## config.mk

```make
export PLATFORM = ihp-sg13g2
export DESIGN_NAME = multicycle_controller
export DESIGN_NICKNAME = d
export VERILOG_FILES = /design/src/rtl/multicycle_pkg.sv /design/src/rtl/multicycle_decoder.sv /design/src/rtl/multicycle_controller.sv
export SDC_FILE = /design/constraint.sdc
export NUM_CORES = 1
export LEC_CHECK = 0
export BUFFER_PORTS_ARGS = -buffer_cell sg13g2_buf_2
export CORE_MARGIN = 22
export CORE_UTILIZATION = 42
export DETAILED_ROUTE_END_ITERATION = 12
export GPL_TIMING_DRIVEN = 0
export PLACE_DENSITY_LB_ADDON = 0.05
export SLEW_MARGIN = 20
export SYNTH_ARGS = -nofsm -noshare
export SYNTH_HDL_FRONTEND = slang
export SYNTH_SLANG_ARGS = --single-unit
```

## constraint.sdc

```tcl
create_clock -name clk -period 1.5 [get_ports clk]
set_input_delay 0.225 -clock clk [delete_from_list [all_inputs] [get_ports clk]]
set_output_delay 0.225 -clock clk [all_outputs]
set_load 0.03 [all_outputs]
```

## src/rtl/multicycle_pkg.sv

```systemverilog
// Shared types and constants for the multi-cycle RV32I control sequencer:
// state encoding, RV32I major opcodes, the decoded control word and trap causes.
package multicycle_pkg;

  typedef enum logic [2:0] {
    S_START     = 3'd0,
    S_FETCH     = 3'd1,
    S_DECODE    = 3'd2,
    S_EXECUTE   = 3'd3,
    S_MEM       = 3'd4,
    S_WRITEBACK = 3'd5,
    S_TRAP      = 3'd6
  } state_e;

  // RV32I major opcodes (instruction bits [6:0])
  localparam logic [6:0] OP_LUI    = 7'b0110111;
  localparam logic [6:0] OP_AUIPC  = 7'b0010111;
  localparam logic [6:0] OP_JAL    = 7'b1101111;
  localparam logic [6:0] OP_JALR   = 7'b1100111;
  localparam logic [6:0] OP_BRANCH = 7'b1100011;
  localparam logic [6:0] OP_LOAD   = 7'b0000011;
  localparam logic [6:0] OP_STORE  = 7'b0100011;
  localparam logic [6:0] OP_ALUI   = 7'b0010011;
  localparam logic [6:0] OP_ALUR   = 7'b0110011;

  // Register-file write-data source
  localparam logic [1:0] RDV_PC4 = 2'b00;
  localparam logic [1:0] RDV_ALU = 2'b01;
  localparam logic [1:0] RDV_IMM = 2'b10;
  localparam logic [1:0] RDV_MEM = 2'b11;

  // Trap causes
  localparam logic [1:0] TRAP_NONE    = 2'b00;
  localparam logic [1:0] TRAP_ILLEGAL = 2'b01;
  localparam logic [1:0] TRAP_TIMEOUT = 2'b10;

  typedef struct packed {
    logic       sel_op1;    // 1 = rs1v, 0 = PC
    logic       sel_op2;    // 1 = rs2v, 0 = immediate
    logic [1:0] sel_rdv;    // rd source, RDV_*
    logic       is_load;
    logic       is_store;
    logic       is_branch;
    logic       is_jump;    // JAL / JALR: next PC comes from the ALU
    logic       legal;
  } ctrl_t;

  localparam ctrl_t CTRL_NOP = '0;

endpackage

```

## src/rtl/multicycle_decoder.sv

```systemverilog
// Combinational opcode decoder: maps the 7-bit RV32I major opcode onto the
// control word consumed by the sequencer. Unlisted opcodes decode as illegal.
module multicycle_decoder
  import multicycle_pkg::*;
(
  input  logic [6:0] opcode,
  output ctrl_t      ctrl
);

  // Opcode to control-word lookup
  always_comb begin
    // NOTE: every output gets a default before the case so no path leaves
    // a bit unassigned; otherwise synthesis infers a latch.
    ctrl = CTRL_NOP;
    case (opcode)
      OP_ALUR: begin
        ctrl.legal   = 1'b1;
        ctrl.sel_op1 = 1'b1;
        ctrl.sel_op2 = 1'b1;
        ctrl.sel_rdv = RDV_ALU;
      end
      OP_ALUI: begin
        ctrl.legal   = 1'b1;
        ctrl.sel_op1 = 1'b1;
        ctrl.sel_rdv = RDV_ALU;
      end
      OP_LUI: begin
        ctrl.legal   = 1'b1;
        ctrl.sel_rdv = RDV_IMM;
      end
      OP_AUIPC: begin
        ctrl.legal   = 1'b1;
        ctrl.sel_rdv = RDV_ALU;
      end
      OP_JAL: begin
        ctrl.legal   = 1'b1;
        ctrl.is_jump = 1'b1;
        ctrl.sel_rdv = RDV_PC4;
      end
      OP_JALR: begin
        ctrl.legal   = 1'b1;
        ctrl.is_jump = 1'b1;
        ctrl.sel_op1 = 1'b1;
        ctrl.sel_rdv = RDV_PC4;
      end
      OP_LOAD: begin
        ctrl.legal   = 1'b1;
        ctrl.is_load = 1'b1;
        ctrl.sel_op1 = 1'b1;
        ctrl.sel_rdv = RDV_MEM;
      end
      OP_STORE: begin
        ctrl.legal    = 1'b1;
        ctrl.is_store = 1'b1;
        ctrl.sel_op1  = 1'b1;
      end
      OP_BRANCH: begin
        // ALU forms the target PC + imm; the comparator result arrives separately
        ctrl.legal     = 1'b1;
        ctrl.is_branch = 1'b1;
      end
      default: ctrl = CTRL_NOP;
    endcase
  end

endmodule

```

## src/rtl/multicycle_controller.sv

```systemverilog
// Multi-cycle RV32I control sequencer: START/FETCH/DECODE/EXECUTE/MEM/
// WRITEBACK/TRAP. Handshakes with variable-latency memory, traps illegal
// opcodes and memory stalls longer than STALL_TIMEOUT (0 = never), and pulses
// retire on the last cycle of every instruction.
// Optional build macro MULTICYCLE_PERF_COUNTERS_EN adds cycle/instret counters;
// without it both counter ports are tied to zero.
module multicycle_controller
  import multicycle_pkg::*;
#(
  parameter int STALL_TIMEOUT = 255,
  parameter int CNT_W         = 64
) (
  input  logic             clk,
  input  logic             rst_n,
  input  logic [6:0]       opcode,
  input  logic             branch_taken,
  input  logic             mem_ready,
  output logic             mem_req,
  output logic             mem_we,
  output logic             sel_addr,
  output logic             ir_we,
  output logic             pc_we,
  output logic             sel_pc_next,
  output logic             reg_we,
  output logic             sel_op1,
  output logic             sel_op2,
  output logic [1:0]       sel_rdv,
  output logic             retire,
  output logic             halted,
  output logic [1:0]       trap_cause,
  output logic [2:0]       state,
  output logic [CNT_W-1:0] cycle_count,
  output logic [CNT_W-1:0] instret_count
);

  // Wait counter only has to reach STALL_TIMEOUT-1; the trap fires on the
  // cycle it would step to STALL_TIMEOUT.
  localparam int WAIT_W = (STALL_TIMEOUT > 1) ? $clog2(STALL_TIMEOUT) : 1;
  localparam logic [WAIT_W-1:0] WAIT_LAST = WAIT_W'(STALL_TIMEOUT - 1);

  state_e            state_q, state_d;
  ctrl_t             ctrl_q, ctrl_dec;
  logic [1:0]        trap_q, trap_d;
  logic [WAIT_W-1:0] wait_q;
  logic              timeout_hit;
  logic              mem_state;

  multicycle_decoder u_decoder (
    .opcode (opcode),
    .ctrl   (ctrl_dec)
  );

  assign mem_state   = (state_q == S_FETCH) || (state_q == S_MEM);
  // A mem_ready arriving on the timeout cycle wins over the trap.
  assign timeout_hit = (STALL_TIMEOUT != 0) && (wait_q == WAIT_LAST) && !mem_ready;

  // Next-state and trap-cause selection
  always_comb begin
    state_d = state_q;
    trap_d  = trap_q;
    case (state_q)
      S_START: state_d = S_FETCH;
      S_FETCH: begin
        if (mem_ready) begin
          state_d = S_DECODE;
        end else if (timeout_hit) begin
          state_d = S_TRAP;
          trap_d  = TRAP_TIMEOUT;
        end
      end
      S_DECODE: begin
        if (!ctrl_dec.legal) begin
          state_d = S_TRAP;
          trap_d  = TRAP_ILLEGAL;
        end else begin
          state_d = S_EXECUTE;
        end
      end
      S_EXECUTE: begin
        if (!ctrl_q.legal) begin
          // Unreachable: DECODE never advances on an illegal word
          state_d = S_TRAP;
          trap_d  = TRAP_ILLEGAL;
        end else if (ctrl_q.is_branch) begin
          state_d = S_FETCH;
        end else if (ctrl_q.is_load || ctrl_q.is_store) begin
          state_d = S_MEM;
        end else begin
          state_d = S_WRITEBACK;
        end
      end
      S_MEM: begin
        if (mem_ready) begin
          state_d = ctrl_q.is_store ? S_FETCH : S_WRITEBACK;
        end else if (timeout_hit) begin
          state_d = S_TRAP;
          trap_d  = TRAP_TIMEOUT;
        end
      end
      S_WRITEBACK: state_d = S_FETCH;
      S_TRAP:      state_d = S_TRAP;
      default:     state_d = S_START;
    endcase
  end

  // Datapath control decoded from the current state and the latched control word
  always_comb begin
    mem_req     = 1'b0;
    mem_we      = 1'b0;
    sel_addr    = 1'b0;
    ir_we       = 1'b0;
    pc_we       = 1'b0;
    sel_pc_next = 1'b0;
    reg_we      = 1'b0;
    sel_op1     = 1'b0;
    sel_op2     = 1'b0;
    sel_rdv     = RDV_PC4;
    retire      = 1'b0;
    halted      = 1'b0;
    case (state_q)
      S_FETCH: begin
        mem_req = 1'b1;
        ir_we   = mem_ready;
      end
      S_EXECUTE: begin
        sel_op1 = ctrl_q.sel_op1;
        sel_op2 = ctrl_q.sel_op2;
        if (ctrl_q.is_branch) begin
          pc_we       = 1'b1;
          sel_pc_next = branch_taken;
          retire      = 1'b1;
        end
      end
      S_MEM: begin
        mem_req  = 1'b1;
        sel_addr = 1'b1;
        mem_we   = ctrl_q.is_store;
        if (ctrl_q.is_store && mem_ready) begin
          pc_we  = 1'b1;
          retire = 1'b1;
        end
      end
      S_WRITEBACK: begin
        reg_we      = 1'b1;
        sel_rdv     = ctrl_q.sel_rdv;
        pc_we       = 1'b1;
        sel_pc_next = ctrl_q.is_jump;
        retire      = 1'b1;
      end
      S_TRAP:  halted = 1'b1;
      default: ;
    endcase
  end

  // State, control word, trap cause and memory wait counter
  always_ff @(posedge clk) begin
    if (!rst_n) begin
      // NOTE: the control word is a handful of flops feeding output decode,
      // so it is reset like the rest of the control state (a RAM would not be).
      state_q <= S_START;
      ctrl_q  <= CTRL_NOP;
      trap_q  <= TRAP_NONE;
      wait_q  <= '0;
    end else begin
      // NOTE: non-blocking assignments so every flop samples pre-edge values.
      state_q <= state_d;
      trap_q  <= trap_d;
      if (state_q == S_DECODE) begin
        ctrl_q <= ctrl_dec;
      end
      if ((state_d != state_q) && ((state_d == S_FETCH) || (state_d == S_MEM))) begin
        wait_q <= '0;
      end else if (mem_state && !mem_ready) begin
        wait_q <= wait_q + WAIT_W'(1);
      end
    end
  end

  assign state      = state_q;
  assign trap_cause = trap_q;

`ifdef MULTICYCLE_PERF_COUNTERS_EN
  logic [CNT_W-1:0] cyc_q, ins_q;

  // Performance counters: saturating, frozen in START and TRAP
  always_ff @(posedge clk) begin
    if (!rst_n) begin
      cyc_q <= '0;
      ins_q <= '0;
    end else if ((state_q != S_START) && (state_q != S_TRAP)) begin
      if (cyc_q != '1) begin
        cyc_q <= cyc_q + CNT_W'(1);
      end
      if (retire && (ins_q != '1)) begin
        ins_q <= ins_q + CNT_W'(1);
      end
    end
  end

  assign cycle_count   = cyc_q;
  assign instret_count = ins_q;
`else
  assign cycle_count   = '0;
  assign instret_count = '0;
`endif

endmodule
```

Yosys cells after proc, flatten, opt, wreduce, memory -nomap -nowiden --
Index checks and enable logic that the tools add are counted.
Operators by class: add/sub/neg operators 1, equality and inequality tests 23, muxes and demuxes 36, bitwise operators 1, reduce and logical (&&, ||, !) cells 18
Operators with widths (count):
- $eq 7x6->1 const B | 3
- $eq 7x7->1 const B | 3
- $mux 3 | 7
- $mux 1 | 19
- $pmux 3 s6 | 1
- $eq 7x5->1 const B | 2
- $eq 3x3->1 const B | 4
- $pmux 2 s3 | 2
- $mux 2 | 5
- $reduce_or 9->1 | 1
- $add 8x1->8 const B | 1
- $eq 8x8->1 const B | 1
- $reduce_or 2->1 | 4
- $eq 7x2->1 const B | 1
- $eq 3x1->1 const B | 2
- $eq 3x2->1 const B | 2
- $ne 2x2->1 const B | 3
- $reduce_and 5->1 | 1
- $reduce_or 5->1 | 1
- $logic_and 1x1->1 | 4
- $logic_not 3->1 | 1
- $logic_or 1x1->1 | 3
- $ne 3x3->1 | 1
- $pmux 1 s3 | 1
- other kinds (6) | 6
Storage, ports and cells: register bits 22, input bits 11, logic and storage cells 90

Logic depth before layout (Yosys ltp) --
Gate-level depths: netlist of the first run.
depth after elaboration 9, mapped depth 7

Modules after synthesis --
Synthesis of the first run repeated with hierarchy kept, for this count alone.
Second synthesis, totals: cell total of the unflattened synthesis 317, area total of the unflattened synthesis 3625.1 µm²
Modules (own cells, without submodules):
- multicycle_controller | times used 1, cells each 294, area an instance 3401.9 µm², sequential area each 1077.8 µm²
- multicycle_decoder | times used 1, cells each 23, area an instance 223.2 µm², sequential area each 0.0 µm²

Worst setup path after synthesis of the first run --
Ideal clock, no wire load.
path type register to register, start point register state_q[0] (netlist: state[0]), end point register wait_q[0], setup time 0.142 ns, data arrival time 1.137 ns, data required time 1.358 ns, slack 0.221 ns, stages on the path, launching flop included 7, cell sequence dfrbpq_1 > xor2_1 > and2_1 > a221oi_1 > and4_1 > buf_4 > a221oi_1
On the way: longest elaborated chain between the ends 7, elaborated cells between the ends (all ways) 20, classes of those cells 9 x eq/ne; 4 x mux; 7 x reduce/logical
Ends and longest elaborated chain:
- start: declaration | line multicycle_controller.sv:41 | state_e state_q, state_d;
- start signal: assignment | line multicycle_controller.sv:166 | state_q <= state_d;
- $eq 3x3->1, or another cell as far along | line multicycle_controller.sv:61 | case (state_q)
- $reduce_or 2->1 (no line), or another cell as far along
- $pmux 3 s6 | line multicycle_controller.sv:61
- $eq 3x1->1 or $eq 3x3->1 (tied branches) | line multicycle_controller.sv:171 | if ((state_d != state_q) && ((state_d == S_FETCH) || (state_d == S_MEM))) begin
- $logic_or 1x1->1 | line multicycle_controller.sv:171
- $logic_and 1x1->1 | line multicycle_controller.sv:171
- $reduce_or 2->1 (no line)
- end signal: assignment | line multicycle_controller.sv:174 | wait_q <= wait_q + WAIT_W'(1);
- end: declaration | line multicycle_controller.sv:44 | logic [WAIT_W-1:0] wait_q;
Parallel ways exist; a longest one is shown, timed or not. A chain may end at the register's enable or synchronous reset.

Worst setup path in the final report of the first run --
start point register state_q[0] (netlist: state[0]), end point register wait_q[1]
Same word-level chain as after synthesis.

==> results of run 1 <==
Yosys cell counts, drive strengths merged:
| master | count |
|---|---|
| a21o | 5 |
| a21oi | 8 |
| a221oi | 11 |
| a22oi | 8 |
| and2 | 15 |
| and3 | 5 |
| and4 | 3 |
| buf | 140 |
| dfrbpq | 22 |
| inv | 9 |
| nand2 | 13 |
| nand2b | 10 |
| nand3 | 9 |
| nand3b | 2 |
| nand4 | 4 |
| nor2 | 14 |
| nor2b | 10 |
| nor3 | 3 |
| nor4 | 5 |
| o21ai | 10 |
| or2 | 2 |
| or3 | 2 |
| tiehi | 1 |
| tielo | 1 |
| xnor2 | 4 |
| xor2 | 2 |
per-layer routing:
metal / wire, um / track usage (%) / part of all wire, %
Metal3: 5001 / 12.55 / 52
Metal4: 80 / 0 / 0.83
Metal2: 4614 / 14.64 / 48
Metal5: 0 / 0 / 0
flip-flops by register name, indices dropped and copies added, names as in the netlist:
signal and count:
ctrl_q 9, wait_q 8, trap_cause 2, state 3
through the flow:
step | setup WS [ns] | util, % | area, um2 | instances
floorplan | 0.2211 | - | 4746 | 466
global placement | 0.08527 | 58.98 | 4982 | 492
detailed placement | -0.04417 | 59.84 | 5055 | 502
CTS | 0.01313 | 60.93 | 5147 | 510
global route | -0.009315 | 61.53 | 5198 | 513
finish | 0.1077 | 61.53 | 5198 | 513
worst max-delay path by stage:
stage                         from                     end  slack (ns)  cells after the start
3_3_place_gp   state[0]$_SDFF_PN0_  wait_q[3]$_SDFFE_PP0P_        0.09                      5
2_1_floorplan  state[0]$_SDFF_PN0_  wait_q[0]$_SDFFE_PP0P_        0.22                      6
5_1_grt        state[2]$_SDFF_PN0_  wait_q[0]$_SDFFE_PP0P_      -0.009                      9
4_1_cts        state[1]$_SDFF_PN0_                  retire        0.01                      8
6_report       state[0]$_SDFF_PN0_  wait_q[1]$_SDFFE_PP0P_        0.11                      5
3_5_place_dp   state[1]$_SDFF_PN0_  wait_q[1]$_SDFFE_PP0P_       -0.04                      9
worst reg2reg max path, delay by kind of cell (launching register included):
family,cells,stage delay (ns)
AO/OA/AOI/OAI,1,0.17
AND/OR/NAND/NOR,3,0.60
flip-flops,1,0.27
XOR/XNOR,1,0.21
logic make-up after synthesis:
family,Yosys count,share of synthesized area [%]
other,2,0.3953
XOR/XNOR,6,2.372
buffers and inverters,149,29.79
flip-flops,22,29.35
AO/OA/AOI/OAI,42,12.89
AND/OR/NAND/NOR,97,25.20
final cells by class:
cell class	instances	share of cell area (%)
plain buffers	140	20.10
clock buffers	5	1.396
clock inverters	2	0.2094
inverters	9	0.9424
multi-input cells	145	28.97
flip-flops and latches	22	20.77
tie cells	150	20.94
repair buffers	40	6.667
cell usage in the layout, fill, tap and decap left out, drive strengths merged:
cell type    n
a21o         5
a21oi        8
a221oi      11
a22oi        8
and2        15
and3         5
and4         3
buf        185
dfrbpq      22
inv         11
nand2       13
nand2b      10
nand3        9
nand3b       2
nand4        4
nor2        14
nor2b       10
nor3         3
nor4         5
o21ai       10
or2          2
or3          2
tiehi       22
tielo      128
xnor2        4
xor2         2
where the power goes:
| part | switching, mW | internal, mW |
|---|---|---|
| logic | 0.433 | 0.197 |
| registers | 0.0170 | 0.819 |
| clock network | 0.135 | 0.127 |
timing repair:
action,CTS,global route
hold endpoints to repair,0,0
resized for setup,1,10
endpoints found under the setup margin,11,16
setup buffers,1,3
==> impl_metrics.env, run 1 <==
export IMPL_status="finished clean"
export IMPL_hold_path_startpoint="opcode[4]"
export IMPL_firstDrtPassIters=4
export IMPL_syn_avg_cell_area_um2=11.55
export IMPL_max_cap_violations=0
export IMPL_r2r_cells=5
export IMPL_cp_num_buf_inv=0
export IMPL_critPathTopFamily="simple AND/OR/NAND/NOR gates"
export IMPL_ys_types=33
export IMPL_grt_pass1_vias=2037
export IMPL_finalClockSkew_ns=0.0007632
export IMPL_whs_ns=0.2605
export IMPL_synthCells=318
export IMPL_critPathKind="reg -> reg"
export IMPL_ys_warn_count=1
export IMPL_startpoint_type="flop"
export IMPL_peakVddDrop_uv=2701
export IMPL_drtIter0Drc=72
export IMPL_vias=2002
export IMPL_wire_per_inst_um=18.90
export IMPL_fin_crit_ns=1.392
export IMPL_clk_latency_ns=0.19
export IMPL_cp_max_fo=8
export IMPL_grt_antenna_before_repair=0
export IMPL_crit_required_ns=1.55
export IMPL_synthTopCellsByArea="dfrbpq_1 (29%), buf_1 (27%), a221oi_1 (4.3%)"
export IMPL_dp_hpwl_mm=8.576
export IMPL_n_tap_cell=0
export IMPL_hold_violations=0
export IMPL_fp_dieArea_mm2=0.01891
export IMPL_cp_end_kind="flop"
export IMPL_die_w_um=137.5
export IMPL_drv_slew=0
export IMPL_worst_hold_path_type="in -> reg"
export IMPL_arrival_ns=1.44
export IMPL_numCtsBuffers=5
export IMPL_viasPerCell=3.903
export IMPL_grt_pass1_wl_mm=14.15
export IMPL_crit_path_max_incr_delay_ns=0.34
export IMPL_finalSetupViolCount=0
export IMPL_gr_total_overflow=0
export IMPL_start_util_pct=43.47
export IMPL_synth_area_mm2=0.003672
export IMPL_ys_seq_area_share_pct=29.35
export IMPL_yosys_area_top_type_share_pct=29.35
export IMPL_track_usage_pct=6.757
export IMPL_area_delta_synth_final_pct=41.55
export IMPL_drive_gt1_share_pct=10.14
export IMPL_min_to="ctrl_q[7]$_SDFFE_PN0P_"
export IMPL_diodes=0
export IMPL_ios=157
export IMPL_power_density_mw_per_mm2=332.3
export IMPL_seq_area_mm2=0.001080
export IMPL_clockBufferDepth=2
export IMPL_hold_depth=3
export IMPL_slowest_stage="nor4_2"
export IMPL_clock_sinks=22
export IMPL_synth_area_leader_cell="dfrbpq_1"
export IMPL_io_buffers=26
export IMPL_hold_buffers=0
export IMPL_routed_wl_mm=9.696
export IMPL_cts_clk_slew_worst_paths_ns=0.04
export IMPL_total_power_mw=1.728
export IMPL_ant_nets=0
export IMPL_cts_root_buf="buf_4"
export IMPL_r2r_end="wait_q[1]$_SDFFE_PP0P_"
export IMPL_fmax_mhz=718.2
export IMPL_design_core_area_mm2=0.008448
export IMPL_cts_tree="done"
export IMPL_nNetsFinal=524
export IMPL_h_tree_depth=2
export IMPL_crit_path_frequent_cell="and2_1"
export IMPL_slew_headroom_pct=85.17
export IMPL_num_rows=24
export IMPL_multi_input_area_mm2=0.001506
export IMPL_final_setup_tns_ns=0
export IMPL_total_leakage_power_nw=210.2
export IMPL_synth_seq_cells=22
export IMPL_die_h_um=137.5
export IMPL_grt_max_degree=9
export IMPL_fanout_violations=0
export IMPL_place_gp_congestion=0.6007
export IMPL_regToRegSetupSlack_ns=0.11
export IMPL_post_route_period_util_pct=92.82
export IMPL_rr_startpoint="state[0]$_SDFF_PN0_"
export IMPL_route_detailed_drc=0
export IMPL_tightestPinTransition_ns=0.3720
export IMPL_cp_cell_sequence="xor2_1 -> and2_1 -> and2_1 -> nor4_2 -> a221oi_1"
export IMPL_nFillCells=519
No activity file was read; power rests on OpenSTA's default activity.
==> run 2, diff against run 1 <==
--- a/config.mk
+++ b/config.mk
@@ -7,7 +7,7 @@
 export LEC_CHECK = 0
 export BUFFER_PORTS_ARGS = -buffer_cell sg13g2_buf_2
 export CORE_MARGIN = 22
-export CORE_UTILIZATION = 42
+export CORE_UTILIZATION = 37
 export DETAILED_ROUTE_END_ITERATION = 12
 export GPL_TIMING_DRIVEN = 0
 export PLACE_DENSITY_LB_ADDON = 0.05
==> run 2 against run 1 <==
Against the previous run:
- cell count is 0.58% higher
- sequential cell count unchanged
- critical path depth grew 4
- global-route usage decreased by 0.34 points
- core utilization is 8.0 points lower
- register-to-register slack hardly changed
- critical endpoint unchanged
- largest power group unchanged
==> impl_metrics.env, run 2 (same netlist as run 1, synthesis figures left out) <==
export IMPL_status="finished clean"
export IMPL_drtIter0Drc=94
export IMPL_p_comb_share_pct=37.3
export IMPL_wirelength_metal2_mm=4.585
export IMPL_r2r_cells=9
export IMPL_internal_power_mw=1.158
export IMPL_use_metal2_pct=13.88
export IMPL_routed_wl_mm=9.976
export IMPL_top_register="ctrl_q"
export IMPL_final_cell_mix="buf_1 (146), tielo (128), buf_2 (34)"
export IMPL_cp_num_buf_inv=4
export IMPL_hold_depth=3
export IMPL_slowest_stage="dfrbpq_1"
export IMPL_fanout_violations=0
export IMPL_nNetsFinal=527
export IMPL_startpoint_type="flop"
export IMPL_diodes=0
export IMPL_cp_max_fo=8
export IMPL_die_h_um=143.6
export IMPL_h_tree_depth=2
export IMPL_share_clk_of_total_power_pct=14.7
export IMPL_route_detailed_drc=0
export IMPL_layout_commonest_cell="buf_1"
export IMPL_drv_slew=0
export IMPL_num_rows=26
export IMPL_track_usage_pct=6.413
export IMPL_crit_path_max_incr_delay_ns=0.21
export IMPL_largest_reg_flops=9
export IMPL_hold_violations=0
export IMPL_vias=2061
export IMPL_fp_dieArea_mm2=0.02063
export IMPL_grt_pass1_wl_mm=14.32
export IMPL_switching_share_pct=33.59
export IMPL_crit_path_frequent_cell="buf_2"
export IMPL_final_setup_tns_ns=0
export IMPL_design_core_area_mm2=0.009765
export IMPL_grt_antenna_before_repair=0
export IMPL_die_w_um=143.6
export IMPL_drive_gt1_share_pct=9.884
export IMPL_busiest_layer="Metal2"
export IMPL_power_density_mw_per_mm2=333.4
export IMPL_gr_total_overflow=0
export IMPL_start_util_pct=37.61
export IMPL_viasPerCell=3.994
export IMPL_dp_hpwl_mm=8.782
export IMPL_io_buffers=26
export IMPL_cts_root_buf="buf_4"
export IMPL_clockBufferDepth=2
export IMPL_total_leakage_power_nw=289.7
export IMPL_tightestPinTransition_ns=0.3375
export IMPL_firstDrtPassIters=4
export IMPL_crit_required_ns=1.55
export IMPL_critPathTopFamily="buffers and inverters"
export IMPL_wire_per_inst_um=19.33
export IMPL_use_metal4_pct=0.04649
export IMPL_cp_end_kind="flop"
export IMPL_worst_hold_path_type="in -> reg"
export IMPL_metal4_length_um=91
export IMPL_route_metal3_wl_mm=5.299
export IMPL_p_sw_mw=0.5857
export IMPL_finalClockSkew_ns=0.001292
export IMPL_place_gp_congestion=0.5517
export IMPL_use_metal3_pct=11.90
export IMPL_grt_pass1_vias=2154
export IMPL_dpl_worst_slack_ns=-0.07937
export IMPL_clock_sinks=22
export IMPL_post_route_period_util_pct=92.45
export IMPL_slew_headroom_pct=86.54
export IMPL_fin_crit_ns=1.387
export IMPL_hold_buffers=0
export IMPL_whs_ns=0.2514
export IMPL_ios=157
export IMPL_finalSetupViolCount=0
export IMPL_peakVddDrop_uv=3355
export IMPL_critPathKind="reg -> reg"
export IMPL_max_cap_violations=0
export IMPL_pwr_share_seq_pct=48.0
export IMPL_cp_cell_sequence="buf_2 -> buf_2 -> nor2b_2 -> nand2b_1 -> a22oi_1 -> nand3_1 -> buf_2 -> buf_2 -> a221oi_1"
export IMPL_cts_clk_slew_worst_paths_ns=0.04
export IMPL_cp_num_cells=9
export IMPL_clk_latency_ns=0.19
export IMPL_nFillCells=638
export IMPL_cts_tree="done"
export IMPL_fin_util_pct=53.55
export IMPL_ant_nets=0
export IMPL_arrival_ns=1.44
export IMPL_numCtsBuffers=5
export IMPL_grt_max_degree=9
export IMPL_n_tap_cell=0
export IMPL_fmax_mhz=721.1
export IMPL_fin_ws_ns=0.1133
export IMPL_area_delta_synth_final_pct=42.39
-- run 2: changes by cell type in the layout (fill, tap and decap cells not counted) --
cell,delta
buf_1,+2
nor2b_1,+2
nor2b_2,-2
buf_8,+1
-- run 2: path summary, 6_finish.rpt --
path,startpoint,endpoint,slack (ns)
worst max-delay path,state[2]$_SDFF_PN0_,wait_q[1]$_SDFFE_PP0P_,0.11
worst min-delay path,opcode[4],ctrl_q[7]$_SDFFE_PN0P_,0.25
worst max register to register,state[2]$_SDFF_PN0_,wait_q[1]$_SDFFE_PP0P_,0.11
worst min register to register,ctrl_q[7]$_SDFFE_PN0P_,ctrl_q[7]$_SDFFE_PN0P_,0.31
-- run 2: final cells by class --
cell class              count  area (um2)  area share [%]
inverters                   9       48.99          0.9368
clock inverters             2       10.89          0.2082
repair buffers             43       384.7           7.356
plain buffers             140        1045           19.99
multi-input cells         145        1499           28.66
flip-flops and latches     22        1080           20.65
clock buffers               5       72.58           1.388
tie cells                 150        1089           20.82
-- run 2: timing repair --
action	in CTS	in global routing
pin swaps	0	2
setup buffers	0	7
endpoints found under the hold margin	0	0
endpoints found under the setup margin	11	16
resized for setup	2	6
-- run 2: per-layer routing --
layer / vias up / part of all wire (%)
Metal3: 21 / 53
Metal1: 1187 / -
Metal5: - / 0
Metal2: 853 / 46
Metal4: 0 / 0.91
-- run 2: power by group through the flow --
stage                     Clock, mW  Combinational [mW]  Sequential, mW
final                         0.256               0.650           0.837
after global routing          0.293               0.704           0.839
after floorplan                   0               0.474           0.855
after CTS                     0.270               0.594           0.837
after global placement            0               0.582           0.847
after detailed placement          0               0.593           0.847
-- run 2: stage by stage --
stage	instance area, um2	total power [mW]	instances
final	5229	1.744	516
after global placement	4982	1.429	492
after CTS	5142	1.701	509
after global routing	5229	1.836	516
after detailed placement	5055	1.440	502
after floorplan	4746	1.329	466
-- run 2: worst reg2reg max path: stages, from the launching register on --
cell,delay [ns]
dfrbpq_1,0.21
buf_2,0.10
buf_2,0.13
nor2b_2,0.16
nand2b_1,0.07
a22oi_1,0.12
nand3_1,0.10
buf_2,0.09
buf_2,0.12
a221oi_1,0.14
==> run 3, diff against run 2 <==
==> constraint.sdc (replaced) <==
create_clock -name clk -period 1.2 [get_ports clk]
set_input_delay 0.18 -clock clk [delete_from_list [all_inputs] [get_ports clk]]
set_output_delay 0.18 -clock clk [all_outputs]
set_load 0.03 [all_outputs]
==> run 3 against run 2 <==
Against the previous run:
- the run now ends with negative setup slack unresolved
- clock power is 33% higher
- worst hold slack worse by 0.035 ns
- register-to-register slack worse by 0.17 ns
- global-route usage is 0.20 points higher
- sequential cell count stayed put
- via count is 5.1% higher
- power is 36% higher
- clock-buffer cell count is 1 higher
- wire length is 5.4% higher
- non-clock buffer count is 25 higher
- sequential power is 24% higher
- critical path type unchanged
- largest power group unchanged
==> impl_metrics.env, run 3 (same netlist as run 1, synthesis figures left out) <==
export IMPL_place_gp_congestion=0.5672
export IMPL_grt_max_degree=9
export IMPL_startpoint_type="flop"
export IMPL_fin_crit_ns=1.258
export IMPL_h_tree_depth=2
export IMPL_placed_area_mm2=0.005059
export IMPL_top_register="ctrl_q"
export IMPL_cts_clk_slew_worst_paths_ns=0.05
export IMPL_diodes=0
export IMPL_cp_max_fo=3
export IMPL_tightestPinTransition_ns=0.3239
export IMPL_dp_hpwl_mm=8.731
export IMPL_status="complete, but fails checks"
export IMPL_wire_per_inst_um=19.39
export IMPL_total_leakage_power_nw=276.9
export IMPL_fanout_violations=0
export IMPL_fmax_mhz=794.8
export IMPL_post_route_period_util_pct=104.9
export IMPL_ant_nets=0
export IMPL_total_power_mw=2.367
export IMPL_layout_commonest_cell="buf_1"
export IMPL_crit_required_ns=1.27
export IMPL_viasPerCell=3.998
export IMPL_largest_reg_flops=9
export IMPL_finalSetupViolCount=9
export IMPL_max_cap_violations=0
export IMPL_numCtsBuffers=5
export IMPL_power_density_mw_per_mm2=415.9
export IMPL_grt_pass1_wl_mm=14.85
export IMPL_final_cell_mix="buf_1 (161), tielo (128), buf_2 (32)"
export IMPL_start_util_pct=37.61
export IMPL_cp_end_kind="flop"
export IMPL_gr_total_overflow=0
export IMPL_arrival_ns=1.33
export IMPL_n_tap_cell=0
export IMPL_grt_pass1_vias=2176
export IMPL_slew_headroom_pct=87.08
export IMPL_cts_tree="done"
export IMPL_firstDrtPassIters=6
export IMPL_hold_violations=0
export IMPL_clockBufferDepth=2
export IMPL_io_buffers=26
export IMPL_drtIter0Drc=98
export IMPL_drive_gt1_share_pct=14.02
export IMPL_rsz0062_at_grt="yes"
export IMPL_route_detailed_drc=0
export IMPL_drv_slew=0
export IMPL_num_rows=26
export IMPL_vias=2167
export IMPL_fin_ws_ns=-0.05823
export IMPL_grt_antenna_before_repair=0
export IMPL_die_w_um=143.6
export IMPL_peakVddDrop_uv=9696
export IMPL_track_usage_pct=6.614
export IMPL_clk_latency_ns=0.19
export IMPL_cts_root_buf="buf_4"
export IMPL_violations="negative setup slack"
export IMPL_finalClockSkew_ns=0.005785
export IMPL_critPathKind="reg -> reg"
export IMPL_fin_area_mm2=0.005692
export IMPL_area_delta_synth_final_pct=54.99
export IMPL_nNetsFinal=552
export IMPL_fp_dieArea_mm2=0.02063
export IMPL_hold_buffers=0
export IMPL_clock_sinks=22
export IMPL_ios=157
export IMPL_routed_wl_mm=10.51
export IMPL_design_core_area_mm2=0.009765
export IMPL_dpl_worst_slack_ns=-0.3338
export IMPL_die_h_um=143.6
export IMPL_worst_hold_path_type="in -> reg"
-- run 3: changes by cell type in the layout (fill, tap and decap cells not counted), sizes merged --
cell / before / now
buf: 188 / 214
-- run 3: report_power, final --
part | switching, mW | internal (mW)
clock network | 0.172 | 0.168
logic | 0.593 | 0.389
registers | 0.0182 | 1.03
-- run 3: final timing paths --
kind | start | end | slack, ns | cells past startpoint
hold reg to reg | ctrl_q[7]$_SDFFE_PN0P_ | ctrl_q[7]$_SDFFE_PN0P_ | 0.30 | 2
setup / recovery | wait_q[6]$_SDFFE_PP0P_ | state[1]$_SDFF_PN0_ | -0.06 | 9
setup reg to reg | wait_q[6]$_SDFFE_PP0P_ | state[1]$_SDFF_PN0_ | -0.06 | 9
hold / removal | opcode[4] | ctrl_q[7]$_SDFFE_PN0P_ | 0.22 | 3
-- run 3: cell type report --
class,instances,area [um2]
clock buffer,6,79.83
buffer,140,1085
sequential,22,1090
tie,150,1089
clock inverter,2,10.89
timing repair buffer,68,751.2
multi-input combinational,145,1535
fill,590,4073
inverter,9,50.80
-- run 3: critical path, cell delays in order, from the launching register on --
cell and delay [ns]:
dfrbpq_2 0.21, nand4_1 0.19, buf_2 0.14, nor3_2 0.09, a221oi_1 0.13, buf_1 0.11, buf_2 0.08, buf_2 0.07
buf_1 0.07, nor2_1 0.05
-- run 3: repair_timing --
action / CTS / global route
endpoints found under the hold margin: 0 / 0
endpoints found under the setup margin: 30 / 23
gates resized for setup: 30 / 20
pin swaps: 14 / 13
setup buffers: 26 / 8
-- run 3: routing by layer --
layer	share of wire, %	global-route usage, %	wire length (um)	vias up
Metal4	1.1	0	112	3
Metal5	0.17	0	18	-
Metal1	-	-	-	1242
Metal3	51	11.67	5320	30
Metal2	48	15.16	5062	892
-- run 3: metrics by stage --
step                      std cells  util, %  hold slack, ns  setup TNS (ns)
after global routing            542    58.29          0.2208          -1.421
after floorplan                 466        -          0.2721               0
after global placement          492    51.06          0.2866          -1.650
after detailed placement        502    51.80          0.2888          -4.307
after CTS                       536    56.84          0.2061        -0.04331
final                           542    58.29          0.2161         -0.3587
